`src/rtl/dsp_pkg.sv`:
```
// Shared DSP definitions: datapath width, SIMD lane width and the SIMD
// mode selector used by the 48-bit adder core.
package dsp_pkg;
  localparam int DSP_WIDTH  = 48;
  localparam int LANE_WIDTH = 24;

  // ONE48: a single 48-bit add. TWO24: two independent 24-bit adds.
  typedef enum logic {
    ONE48 = 1'b0,
    TWO24 = 1'b1
  } simd_mode_e;
endpackage

```
`src/rtl/dsp_alu48.sv`:
```
// 48-bit registered adder with optional split into two 24-bit SIMD lanes.
// Ports:
//   clock - rising-edge clock
//   reset - synchronous, active-low; clears y
//   mode  - ONE48 (full carry chain) or TWO24 (carry cut between bit 23/24)
//   a, b  - 48-bit addends
//   y     - registered sum, one cycle latency
module dsp_alu48
  import dsp_pkg::*;
(
  input  logic                 clock,
  input  logic                 reset,
  input  simd_mode_e           mode,
  input  logic [DSP_WIDTH-1:0] a,
  input  logic [DSP_WIDTH-1:0] b,
  output logic [DSP_WIDTH-1:0] y
);
  logic [LANE_WIDTH:0]   lo_sum;
  logic                  lo_carry;
  logic [LANE_WIDTH-1:0] hi_sum;

  assign lo_sum = {1'b0, a[LANE_WIDTH-1:0]} + {1'b0, b[LANE_WIDTH-1:0]};

  // The low-lane carry feeds the high lane only when running as one 48-bit add.
  assign lo_carry = (mode == ONE48) & lo_sum[LANE_WIDTH];

  // Carry out of bit 47 falls off the 24-bit result: modular wrap.
  assign hi_sum = a[DSP_WIDTH-1:LANE_WIDTH] + b[DSP_WIDTH-1:LANE_WIDTH]
                + LANE_WIDTH'(lo_carry);

  always_ff @(posedge clock) begin
    if (!reset) y <= '0;
    else        y <= {hi_sum, lo_sum[LANE_WIDTH-1:0]};
  end
endmodule

```
`src/rtl/dsp_add.sv`:
```


module dsp_add_v2
  import dsp_pkg::*;
#(
  parameter int width = 24
) (
  input  logic             clock,
  input  logic             reset,
  input  logic [width-1:0] a,
  input  logic [width-1:0] b,
  input  logic [width-1:0] c,
  input  logic [width-1:0] d,
  output logic [width-1:0] y,
  output logic [width-1:0] z
);
  logic [DSP_WIDTH-1:0] op_a;
  logic [DSP_WIDTH-1:0] op_b;
  logic [DSP_WIDTH-1:0] sum;

  // Low lane carries a/b, high lane carries c/d; each zero-extended to 24.
  assign op_a = {LANE_WIDTH'(c), LANE_WIDTH'(a)};
  assign op_b = {LANE_WIDTH'(d), LANE_WIDTH'(b)};

  dsp_alu48 u_alu (
    .clock (clock),
    .reset (reset),
    .mode  (TWO24),
    .a     (op_a),
    .b     (op_b),
    .y     (sum)
  );

  assign y = sum[width-1:0];
  assign z = sum[LANE_WIDTH+width-1:LANE_WIDTH];

  if (width < LANE_WIDTH) begin : g_hi
    logic unused_hi;
    assign unused_hi = ^{sum[DSP_WIDTH-1:LANE_WIDTH+width],
                         sum[LANE_WIDTH-1:width]};
  end
endmodule

```
`config.mk`:
```
export PLATFORM = asap7
export DESIGN_NAME = dsp_add_v2
export DESIGN_NICKNAME = d
export VERILOG_FILES = /design/src/rtl/dsp_pkg.sv /design/src/rtl/dsp_alu48.sv /design/src/rtl/dsp_add.sv
export SDC_FILE = /design/constraint.sdc
export NUM_CORES = 1
export LEC_CHECK = 0
export ABC_AREA = 1
export BUFFER_PORTS_ARGS = -buffer_cell BUFx4_ASAP7_75t_R
export CORE_AREA = 1 1 14.8 15
export CORNER = TC
export CTS_CLUSTER_DIAMETER = 5
export DETAILED_ROUTE_END_ITERATION = 10
export DIE_AREA = 0 0 15.8 16
export PLACE_DENSITY_LB_ADDON = 0.15
export SLEW_MARGIN = 10
export SYNTH_ARGS = -nofsm -noshare
export SYNTH_HDL_FRONTEND = slang
export SYNTH_SLANG_ARGS = --single-unit
```
`constraint.sdc`:
```
# times in ps, capacitances in fF
create_clock -name clock -period 413 [get_ports clock]
set_input_delay 41.3 -clock clock [delete_from_list [all_inputs] [get_ports clock]]
set_output_delay 41.3 -clock clock [all_outputs]
set_load 1 [all_outputs]
```
* Word-level counts from Yosys, hierarchy flattened *
Index checks and enable logic that the tools add are counted.
W data, S select, Z words.

cells by class
  $add $sub $neg = 2

operator list
  kind              number
  $add A24 B24 Y24  2

word-level totals
  register bits = 48
  input bits = 98

* Longest topological paths before layout *
Gate-level depths: netlist of run 1.

  word-level depth = 1
  depth in mapped cells = 11
  gate-level depth less buffers = 11

* By module *
Synthesis of run 1 repeated with hierarchy kept, for this count alone.

second synthesis, totals
  cells, all modules = 520
  area, all modules = 59.545 um^2

modules (own cells, without submodules)
  module      area an instance (um^2)  seq. area each (um^2)  cells an instance  times used
  dsp_alu48   59.501                   13.997                 519                1
  dsp_add_v2  0.044                    0.000                  1                  1

* Worst setup path before layout of run 1 *
Ideal clock, no wire load.

  kind = in2reg
  start = input a[0]
  end = register u_alu.y[20]
  stages = 11
  arrival time = 255.2 ps
  required time = 392.6 ps
  path slack = 137.5 ps
  setup time = 20.4 ps
  cell sequence = NAND2x1 > INVx1 > FAx1 > INVx1 > NAND2x2 > OAI21x1 > AND2x2 > OAI21x1 > OAI21x1 > AND2x4 > NOR2x2

on the way
  cells in the longest elaborated chain, start to end = 1

ends and longest elaborated chain
  element                 line             source
  start: declaration      dsp_add.sv:10    input logic [width-1:0] a,
  $add A24 B24 Y24        dsp_alu48.sv:22  assign lo_sum = {1'b0, a[LANE_WIDTH-1:0]} + {1'b0, b[LANE_WIDTH-1:0]};
  end signal: assignment  dsp_alu48.sv:33  else y <= {hi_sum, lo_sum[LANE_WIDTH-1:0]};
  end: declaration        dsp_alu48.sv:16  output logic [DSP_WIDTH-1:0] y

Every way passes these cells.
A chain may end at the register's enable or synchronous reset.

* Worst setup path after layout of run 1 *
Ends and elaborated chain as after synthesis.

==> metrics.txt, run 1 <==
syn_nets 855; combinational cell fraction of total power 0.534; Area Growth Syn to Fin 22.3%; vias after detailed routing 6152; fmax 3990 MHz; Pleak 81.0 nW; pre-CTS setup slack 92.0 ps; sw power 0.000214 W; Int Pwr 0.000339 W; Synth area leader DFFHQNx1; Reg power frac 0.295; max FFs per register 48; DR DRC count 0; Yosys cell types 25; Die Area 253 um^2; clock root cell BUFx4; asr flop ratio synth 0; worst hold-check path type input port to flip-flop; Clk network pwr share 0.171; Routability Congestion 0.607; register area share after synthesis 0.167; critical path class input port to flip-flop; DR WL/cell 1.72 um; Final Cycle Share 0.607; Worst-path clk slew 29 ps; CTS resizes 0; final slew viol count 0; Starting Density 0.441; synth top area cells DFFHQNx1, AOI21x1, NAND2x1, OAI21x1, NOR2x1; CTS Hold Bufs 0; vias in the first global route 6156; Yosys Warn Count 1; Synth Register Bits 48; VDD IR max 2.06 mV; Final Setup Violations 0; Post-Synthesis Cells 755; post-detail-place hpwl 1560 um; Global Route Usage Sum 0.0869; Overflow after GRT 0; top-area cell type share of the netlist area 0.167; Post-CTS Setup Bufs 0; status finished clean; post-route cell area 102 um^2; Setup crit end kind flip-flop; CP dominant cell by count OAI21x1; total wire length 1730 um; hold violation count in the final report 0; top flop regs u_alu.y (48); Hold Path Depth 3; Rows 51; Die X 15.8 um; largest net degree at the start of global routing 23; CTS tree built; sw frac 0.387; CTS buffer count 5; clock sinks 48; ys flop type DFFHQNx1; DIE HEIGHT 16 um; final setup margin 162 ps; Placed Area 101 um^2; Power Density 5410 nW/um^2; MaxCap Viol Count 0; I/O pin count 146; Mapped Area 83.6 um^2; # nets final 1004; Post-Syn Area per Cell 0.111 um^2; fraction of layout cells with a size suffix above 1 0.368; RSZ-0062 raised after global routing false; drt first pass iters 4; CTS max path bufs 2; utilization after layout 0.539; diodes inserted 0; Arr. time, crit path 298 ps; Hold Path End u_alu.y[0]$_SDFF_PN0_; Critical Path RT 460 ps; Least-Margin Pin Slew 154 ps; CP cell instances BUFx4 > NAND2x1 > INVx1 > FAx1 > INVx1 > NAND2x2 > OAI21x1 > AND2x2 > OAI21x1 > OAI21x1 > AND2x4 > NOR2x2; CP Max Fanout 4; vias per cell 6.11; Largest Register u_alu.y; Critical Path Max Stage Delay 31 ps; critical path launch point type input port; core area 190 um^2; I/O Buffers 145; H-tree depth 2; Tmin final 251 ps; Hold Crit Start b[0]; Slowest-stage cell, CP INVx1; first-pass GRT wire length 2820 um; Iter 0 DRT Violations 70; sum of negative setup slack 0 ps; Slew HR 0.519; Tot Pwr 0.000553 W; ANT nets after route 0
[final cells by class]
| cell class | count | area [um^2] |
|---|---|---|
| Fill cell | 1139 | 87.3 |
| Multi-Input combinational cell | 569 | 63.3 |
| Timing Repair Buffer | 146 | 14.9 |
| Sequential cell | 48 | 14.0 |
| Inverter | 134 | 6.07 |
| Tap cell | 102 | 2.97 |
| Clock buffer | 8 | 1.04 |
[power by group through the flow]
stage / combinational (W) / clock, W / sequential (W)
finish: 0.000295 / 0.0000946 / 0.000163
global route: 0.000311 / 0.000102 / 0.000164
CTS: 0.000298 / 0.0000979 / 0.000163
detailed placement: 0.000297 / 0 / 0.000169
global placement: 0.000297 / 0 / 0.000169
floorplan: 0.000211 / 0 / 0.000168
[stage by stage]
| stage | hold WS (ps) | std cells |
|---|---|---|
| 4_1_cts | 9.78 | 1007 |
| 3_3_place_gp | 81.4 | 999 |
| 3_5_place_dp | 81.4 | 999 |
| 2_1_floorplan | 56.0 | 755 |
| 6_report | 12.5 | 1007 |
| 5_1_grt | 8.82 | 1007 |
[synth_stat cells (7+ instances only)]
cell type    n
NAND3x1      8
INVx1      121
OA21x2      28
NAND2x1    103
OAI21x1     64
XNOR2x1      7
NOR2x2      19
NOR2x1      82
NAND2x2      7
XNOR2x2     24
XOR2x2      38
DFFHQNx1    48
AO21x1      19
AOI21x1    106
AND2x2      44
INVx2       13
[cells by family after synthesis]
logic type / Yosys count / share of synthesized area
adder cells (fa/ha/maj): 2 / 0.00488
flip-flops: 48 / 0.167
AND/OR/NAND/NOR: 277 / 0.320
buffers and inverters: 138 / 0.0758
XOR/XNOR: 70 / 0.136
AO/OA/AOI/OAI: 220 / 0.296
[per-layer routing]
metal  vias up  part of all wire  wire length, um  GRT usage
M2        3197              0.36              618      0.170
M1        2650                 -                -          -
M6           0                 0                0          0
M7           -                 0                0          0
M3         212              0.52              903      0.189
M5           0             0.062              108     0.0348
M4          93             0.059              103     0.0251
[critical path: cells and delay by family]
kind	cells	cell delay, ps
AND/OR/NAND/NOR	5	97
buffers and inverters	3	68
AO/OA/AOI/OAI	3	59
adder cells (fa/ha/maj)	1	30
[layout by cell type (no fill, tap or decap)]
cell | Yosys | layout
XNOR2x1 | 7 | 7
AO21x1 | 19 | 19
NAND2x2 | 7 | 7
AND3x1 | 5 | 5
NAND3x2 | 1 | 1
XOR2x2 | 38 | 38
BUFx10 | 0 | 2
AOI22x1 | 2 | 2
BUFx3 | 0 | 1
BUFx4 | 0 | 150
INVx1 | 121 | 120
BUFx4f | 0 | 1
INVx2 | 13 | 14
NOR2x1 | 82 | 82
XOR2x1 | 1 | 1
DFFHQNx1 | 48 | 48
NOR2x2 | 19 | 19
NAND2x1 | 103 | 103
OAI22x1 | 1 | 1
OA21x2 | 28 | 28
AND2x4 | 4 | 4
AOI21x1 | 106 | 106
FAx1 | 2 | 2
XNOR2x2 | 24 | 24
OR3x1 | 4 | 4
OAI21x1 | 64 | 64
NAND3x1 | 8 | 8
AND2x2 | 44 | 44
[worst max path at each step]
| stage | depth (start not counted) | to | startpoint |
|---|---|---|---|
| floorplan | 11 | u_alu.y[20]$_SDFF_PN0_ | a[0] |
| global placement | 12 | u_alu.y[20]$_SDFF_PN0_ | a[0] |
| detailed placement | 12 | u_alu.y[20]$_SDFF_PN0_ | a[0] |
| CTS | 12 | u_alu.y[20]$_SDFF_PN0_ | a[0] |
| global route | 12 | u_alu.y[20]$_SDFF_PN0_ | a[0] |
| finish | 12 | u_alu.y[20]$_SDFF_PN0_ | a[0] |
No activity file was read; power rests on OpenSTA's default activity.
==> run 2: changes to the inputs <==
--- a/config.mk
+++ b/config.mk
@@ -5,13 +5,13 @@
 export SDC_FILE = /design/constraint.sdc
 export NUM_CORES = 1
 export LEC_CHECK = 0
-export ABC_AREA = 1
+export ABC_AREA = 0
 export BUFFER_PORTS_ARGS = -buffer_cell BUFx4_ASAP7_75t_R
-export CORE_AREA = 1 1 14.8 15
+export CORE_AREA = 1 1 13.3 13.5
 export CORNER = TC
 export CTS_CLUSTER_DIAMETER = 5
 export DETAILED_ROUTE_END_ITERATION = 10
-export DIE_AREA = 0 0 15.8 16
+export DIE_AREA = 0 0 14.3 14.5
 export PLACE_DENSITY_LB_ADDON = 0.15
 export SLEW_MARGIN = 10
 export SYNTH_ARGS = -nofsm -noshare
==> constraint.sdc (replaced) <==
# times in ps, capacitances in fF
create_clock -name clock -period 260 [get_ports clock]
set_input_delay 26 -clock clock [delete_from_list [all_inputs] [get_ports clock]]
set_output_delay 26 -clock clock [all_outputs]
set_load 1 [all_outputs]
==> metrics.txt, run 2 <==
clock sinks 48; Slew HR 0.718; Area Growth Syn to Fin 43.3%; Arr. time, crit path 282 ps; CTS tree built; hold violation count in the final report 0; top flop regs u_alu.y (48); post-detail-place hpwl 1320 um; Post-Synthesis Cells 537; Largest Register u_alu.y; drt first pass iters 3; vias after detailed routing 5598; max FFs per register 48; CTS max path bufs 2; Die Area 207 um^2; largest net degree at the start of global routing 33; synth top area cells DFFHQNx1, XOR2x2, AND2x2, AO21x1, MAJx2; Overflow after GRT 0; fmax 4230 MHz; Yosys Warn Count 1; asr flop ratio synth 0; clock root cell BUFx4; Synth area leader DFFHQNx1; Slowest-stage cell, CP AO221x1; vias per cell 6.21; DR DRC count 0; CTS buffer count 5; critical path class input port to flip-flop; CP cell instances BUFx4 > AND2x4 > FAx1 > INVx1 > AO221x1 > AO21x2 > AO21x1 > AO21x1 > XOR2x2 > AND2x2; fraction of layout cells with a size suffix above 1 0.666; diodes inserted 0; dpl cells 894; Least-Margin Pin Slew 90.2 ps; Post-Syn Area per Cell 0.125 um^2; Mapped Area 66.9 um^2; core area 152 um^2; Cell Count, Final, Fillers Out 901; Routability Congestion 0.564; Final Cycle Share 0.909; Global Route Usage Sum 0.0884; Pleak 84.9 nW; status finished clean; Setup crit end kind flip-flop; H-tree depth 2; CTS Hold Bufs 0; CTS resizes 0; VDD IR max 2.43 mV; total wire length 1480 um; critical path launch point type input port; worst hold-check path type input port to flip-flop; DR WL/cell 1.65 um; MaxCap Viol Count 0; Rows 46; Critical Path Max Stage Delay 36 ps; vias in the first global route 5792; final slew viol count 0; Tmin final 236 ps; syn_nets 637; sum of negative setup slack 0 ps; DIE HEIGHT 14.5 um; Iter 0 DRT Violations 79; CP Max Fanout 4; ANT nets after route 0; Worst-path clk slew 25 ps; top-count cell post-synth AND2x2; Starting Density 0.439; Post-CTS Setup Bufs 0; Critical Path RT 305 ps; ys flop type DFFHQNx1; commonest cells in the netlist AND2x2, XOR2x2, AO21x1; Die X 14.3 um; I/O pin count 146; Yosys cell types 37; I/O Buffers 145; leading cell types in the layout, fill and taps excluded BUFx4, BUFx3, AND2x2; Power Density 9080 nW/um^2; most common cell after layout, fill and taps aside BUFx4; RSZ-0062 raised after global routing false; first-pass GRT wire length 2450 um; Synth Register Bits 48; # nets final 909; top-area cell type share of the netlist area 0.209; register area share after synthesis 0.209; Final Setup Violations 0; CP dominant cell by count AO21x1
## run 2: logic make-up (layout without fill, tap and decap cells)
logic type | count (synthesis) | count (layout) | synth area share
DFF | 48 | 48 | 0.209
adders and majority gates | 36 | 36 | 0.0728
buffers and inverters | 65 | 337 | 0.0462
xor gates and xnor gates | 83 | 83 | 0.200
AOI/OAI and AO/OA | 126 | 126 | 0.226
and+or+nand+nor | 179 | 179 | 0.245
## run 2: cell type report
type | instances | area, um^2
clock buffers | 7 | 0.787
fillers | 801 | 56.4
inverters | 59 | 2.58
multi-input cells | 424 | 49.9
flip-flops and latches | 48 | 14.0
well taps | 92 | 2.68
repair buffers | 271 | 25.9
## run 2: final timing paths
kind                            endpoint  startpoint  cells past startpoint
setup / recovery  u_alu.y[20]$_SDFF_PN0_        a[0]                     10
hold / removal    u_alu.y[40]$_SDFF_PN0_       reset                      2
## run 2: worst max-delay path: cells and delay by family
kind	cells	cell delay (ps)
AOI/OAI and AO/OA	4	120
buffers and inverters	2	41
adders and majority gates	1	21
xor gates and xnor gates	1	33
and+or+nand+nor	2	40
## run 2: report_power, final
| part | switching, W | internal (W) | total, W |
|---|---|---|---|
| combinational | 0.000179 | 0.000302 | 0.000481 |
| clock | 0.0000666 | 0.0000549 | 0.000122 |
| sequential | 0.00000898 | 0.000259 | 0.000268 |
## run 2: per-layer routing
layer / vias to the layer above / GRT usage / wire length [um]
M1: 2370 / - / -
M2: 2877 / 0.186 / 561
M3: 265 / 0.181 / 705
M4: 86 / 0.0289 / 132
M5: 0 / 0.0337 / 84
M6: 0 / 0 / 0
M7: - / 0 / 0
## run 2: stage by stage
step	setup slack (ps)	cell area, um^2	power [W]	hold WS [ps]	util
global route	19.0	95.9	0.000902	2.13	0.630
detailed placement	-41.0	95.1	0.000760	67.3	0.625
global placement	-35.3	95.1	0.000757	67.3	0.625
CTS	23.5	95.9	0.000877	2.30	0.630
finish	23.6	95.9	0.000871	3.90	0.630
floorplan	-5.36	67.0	0.000558	44.3	-
==> run 3: changes to the inputs <==
--- a/config.mk
+++ b/config.mk
@@ -7,11 +7,11 @@
 export LEC_CHECK = 0
 export ABC_AREA = 0
 export BUFFER_PORTS_ARGS = -buffer_cell BUFx4_ASAP7_75t_R
-export CORE_AREA = 1 1 13.3 13.5
+export CORE_AREA = 1 1 11.1 16.3
 export CORNER = TC
 export CTS_CLUSTER_DIAMETER = 5
 export DETAILED_ROUTE_END_ITERATION = 10
-export DIE_AREA = 0 0 14.3 14.5
+export DIE_AREA = 0 0 12.1 17.3
 export PLACE_DENSITY_LB_ADDON = 0.15
 export SLEW_MARGIN = 10
 export SYNTH_ARGS = -nofsm -noshare
==> metrics.txt, run 3 (same netlist as run 2, synthesis figures left out) <==
status finished clean; fmax 4130 MHz; CTS max path bufs 2; pre-CTS setup slack -46.3 ps; I/O Buffers 145; vias after detailed routing 5525; CP Max Fanout 6; DR WL/cell 1.68 um; # nets final 907; sw power 0.000261 W; Int Pwr 0.000650 W; total wire length 1540 um; sw frac 0.286; first-pass GRT wire length 2500 um; combinational cell fraction of total power 0.526; Routability Congestion 0.568; CTS Hold Bufs 0; hold violation count in the final report 0; ANT nets after route 0; utilization after layout 0.637; critical path launch point type input port; Critical Path RT 307 ps; Hold Path End u_alu.y[1]$_SDFF_PN0_; Post-CTS Setup Bufs 0; Arr. time, crit path 290 ps; M2 WL 450 um; VDD IR max 4.43 mV; Hold Path Depth 3; Starting Density 0.441; drt first pass iters 4; max FFs per register 48; clock sinks 48; Power Density 9420 nW/um^2; Pleak 85.3 nW; vias in the first global route 5734; RSZ-0062 raised after global routing false; Final Setup Violations 0; core area 152 um^2; CTS tree built; H-tree depth 2; Overflow after GRT 0; CTS resizes 0; CTS buffer count 5; fraction of layout cells with a size suffix above 1 0.666; DR DRC count 0; sum of negative setup slack 0 ps; post-detail-place hpwl 1420 um; Worst-path clk slew 29 ps; worst hold-check path type input port to flip-flop; Rows 56; Final Cycle Share 0.932; Die X 12.1 um; vias per cell 6.01; final setup margin 17.8 ps; Slew HR 0.683; Clk network pwr share 0.180; top flop regs u_alu.y (48); Tmin final 242 ps; Setup crit end kind flip-flop; I/O pin count 146; Least-Margin Pin Slew 101 ps; Largest Register u_alu.y; WL M4 85 um; most common cell after layout, fill and taps aside BUFx4; Global Route Usage Sum 0.0914; clock root cell BUFx4; Die Area 209 um^2; final slew viol count 0; largest net degree at the start of global routing 28; Area Growth Syn to Fin 44.6%; leading cell types in the layout, fill and taps excluded BUFx4, BUFx3, AND2x2; diodes inserted 0; Iter 0 DRT Violations 137; WL M3 894 um; MaxCap Viol Count 0; Hold Crit Start a[1]; DIE HEIGHT 17.3 um; critical path class input port to flip-flop; Reg power frac 0.294
-- run 3: changes by cell type in the layout (fill, tap and decap cells not counted), sizes merged --
| cell | change |
|---|---|
| BUF | -2 |
| INV | +1 |
-- run 3: final cells by class --
| cell class | count | area, um^2 |
|---|---|---|
| fillers | 849 | 55.1 |
| multi-input cells | 424 | 49.9 |
| repair buffers | 269 | 25.8 |
| flip-flops and latches | 48 | 14.0 |
| well taps | 112 | 3.27 |
| inverters | 59 | 2.58 |
| clock buffers | 7 | 1.15 |
| clock inverters | 1 | 0.0729 |
-- run 3: power groups by stage --
stage | sequential (W) | combinational, W | clock (W)
6_report | 0.000268 | 0.000479 | 0.000164
2_1_floorplan | 0.000276 | 0.000283 | 0
3_3_place_gp | 0.000277 | 0.000478 | 0
3_5_place_dp | 0.000277 | 0.000482 | 0
4_1_cts | 0.000268 | 0.000483 | 0.000166
5_1_grt | 0.000269 | 0.000500 | 0.000171
-- run 3: metal layers --
metal | GRT usage | part of all wire | vias to the layer above
M1 | - | - | 2364
M2 | 0.142 | 0.29 | 2819
M3 | 0.228 | 0.58 | 233
M4 | 0.0193 | 0.055 | 105
M5 | 0.0463 | 0.072 | 2
M6 | 0 | 0 | 2
M7 | 0.00189 | 0.0013 | -
-- run 3: worst max-delay path by stage --
stage / startpoint / endpoint / slack (ps) / cells after the start
after global placement: a[0] / u_alu.y[16]$_SDFF_PN0_ / -42 / 10
after CTS: a[0] / u_alu.y[20]$_SDFF_PN0_ / 19 / 10
after global routing: a[0] / u_alu.y[16]$_SDFF_PN0_ / 10 / 10
final: a[0] / u_alu.y[16]$_SDFF_PN0_ / 18 / 10
after floorplan: a[0] / u_alu.y[16]$_SDFF_PN0_ / -5 / 9
after detailed placement: a[0] / u_alu.y[16]$_SDFF_PN0_ / -46 / 10
-- run 3: critical path: stages --
cell and delay, ps:
BUFx4 24, AND2x4 21, FAx1 23, INVx1 17
AO221x1 36, AO21x2 34, AO21x1 30, AO21x1 25
XOR2x2 32, AND2x2 19
-- run 3: through the flow --
step | area (um^2) | cells | power (W) | hold slack (ps)
global route | 96.7 | 920 | 0.000941 | 7.59
detailed placement | 95.5 | 912 | 0.000759 | 75.9
finish | 96.7 | 920 | 0.000911 | 8.69
CTS | 96.7 | 920 | 0.000918 | 6.63
floorplan | 67.0 | 537 | 0.000558 | 44.3
global placement | 95.5 | 912 | 0.000755 | 73.6
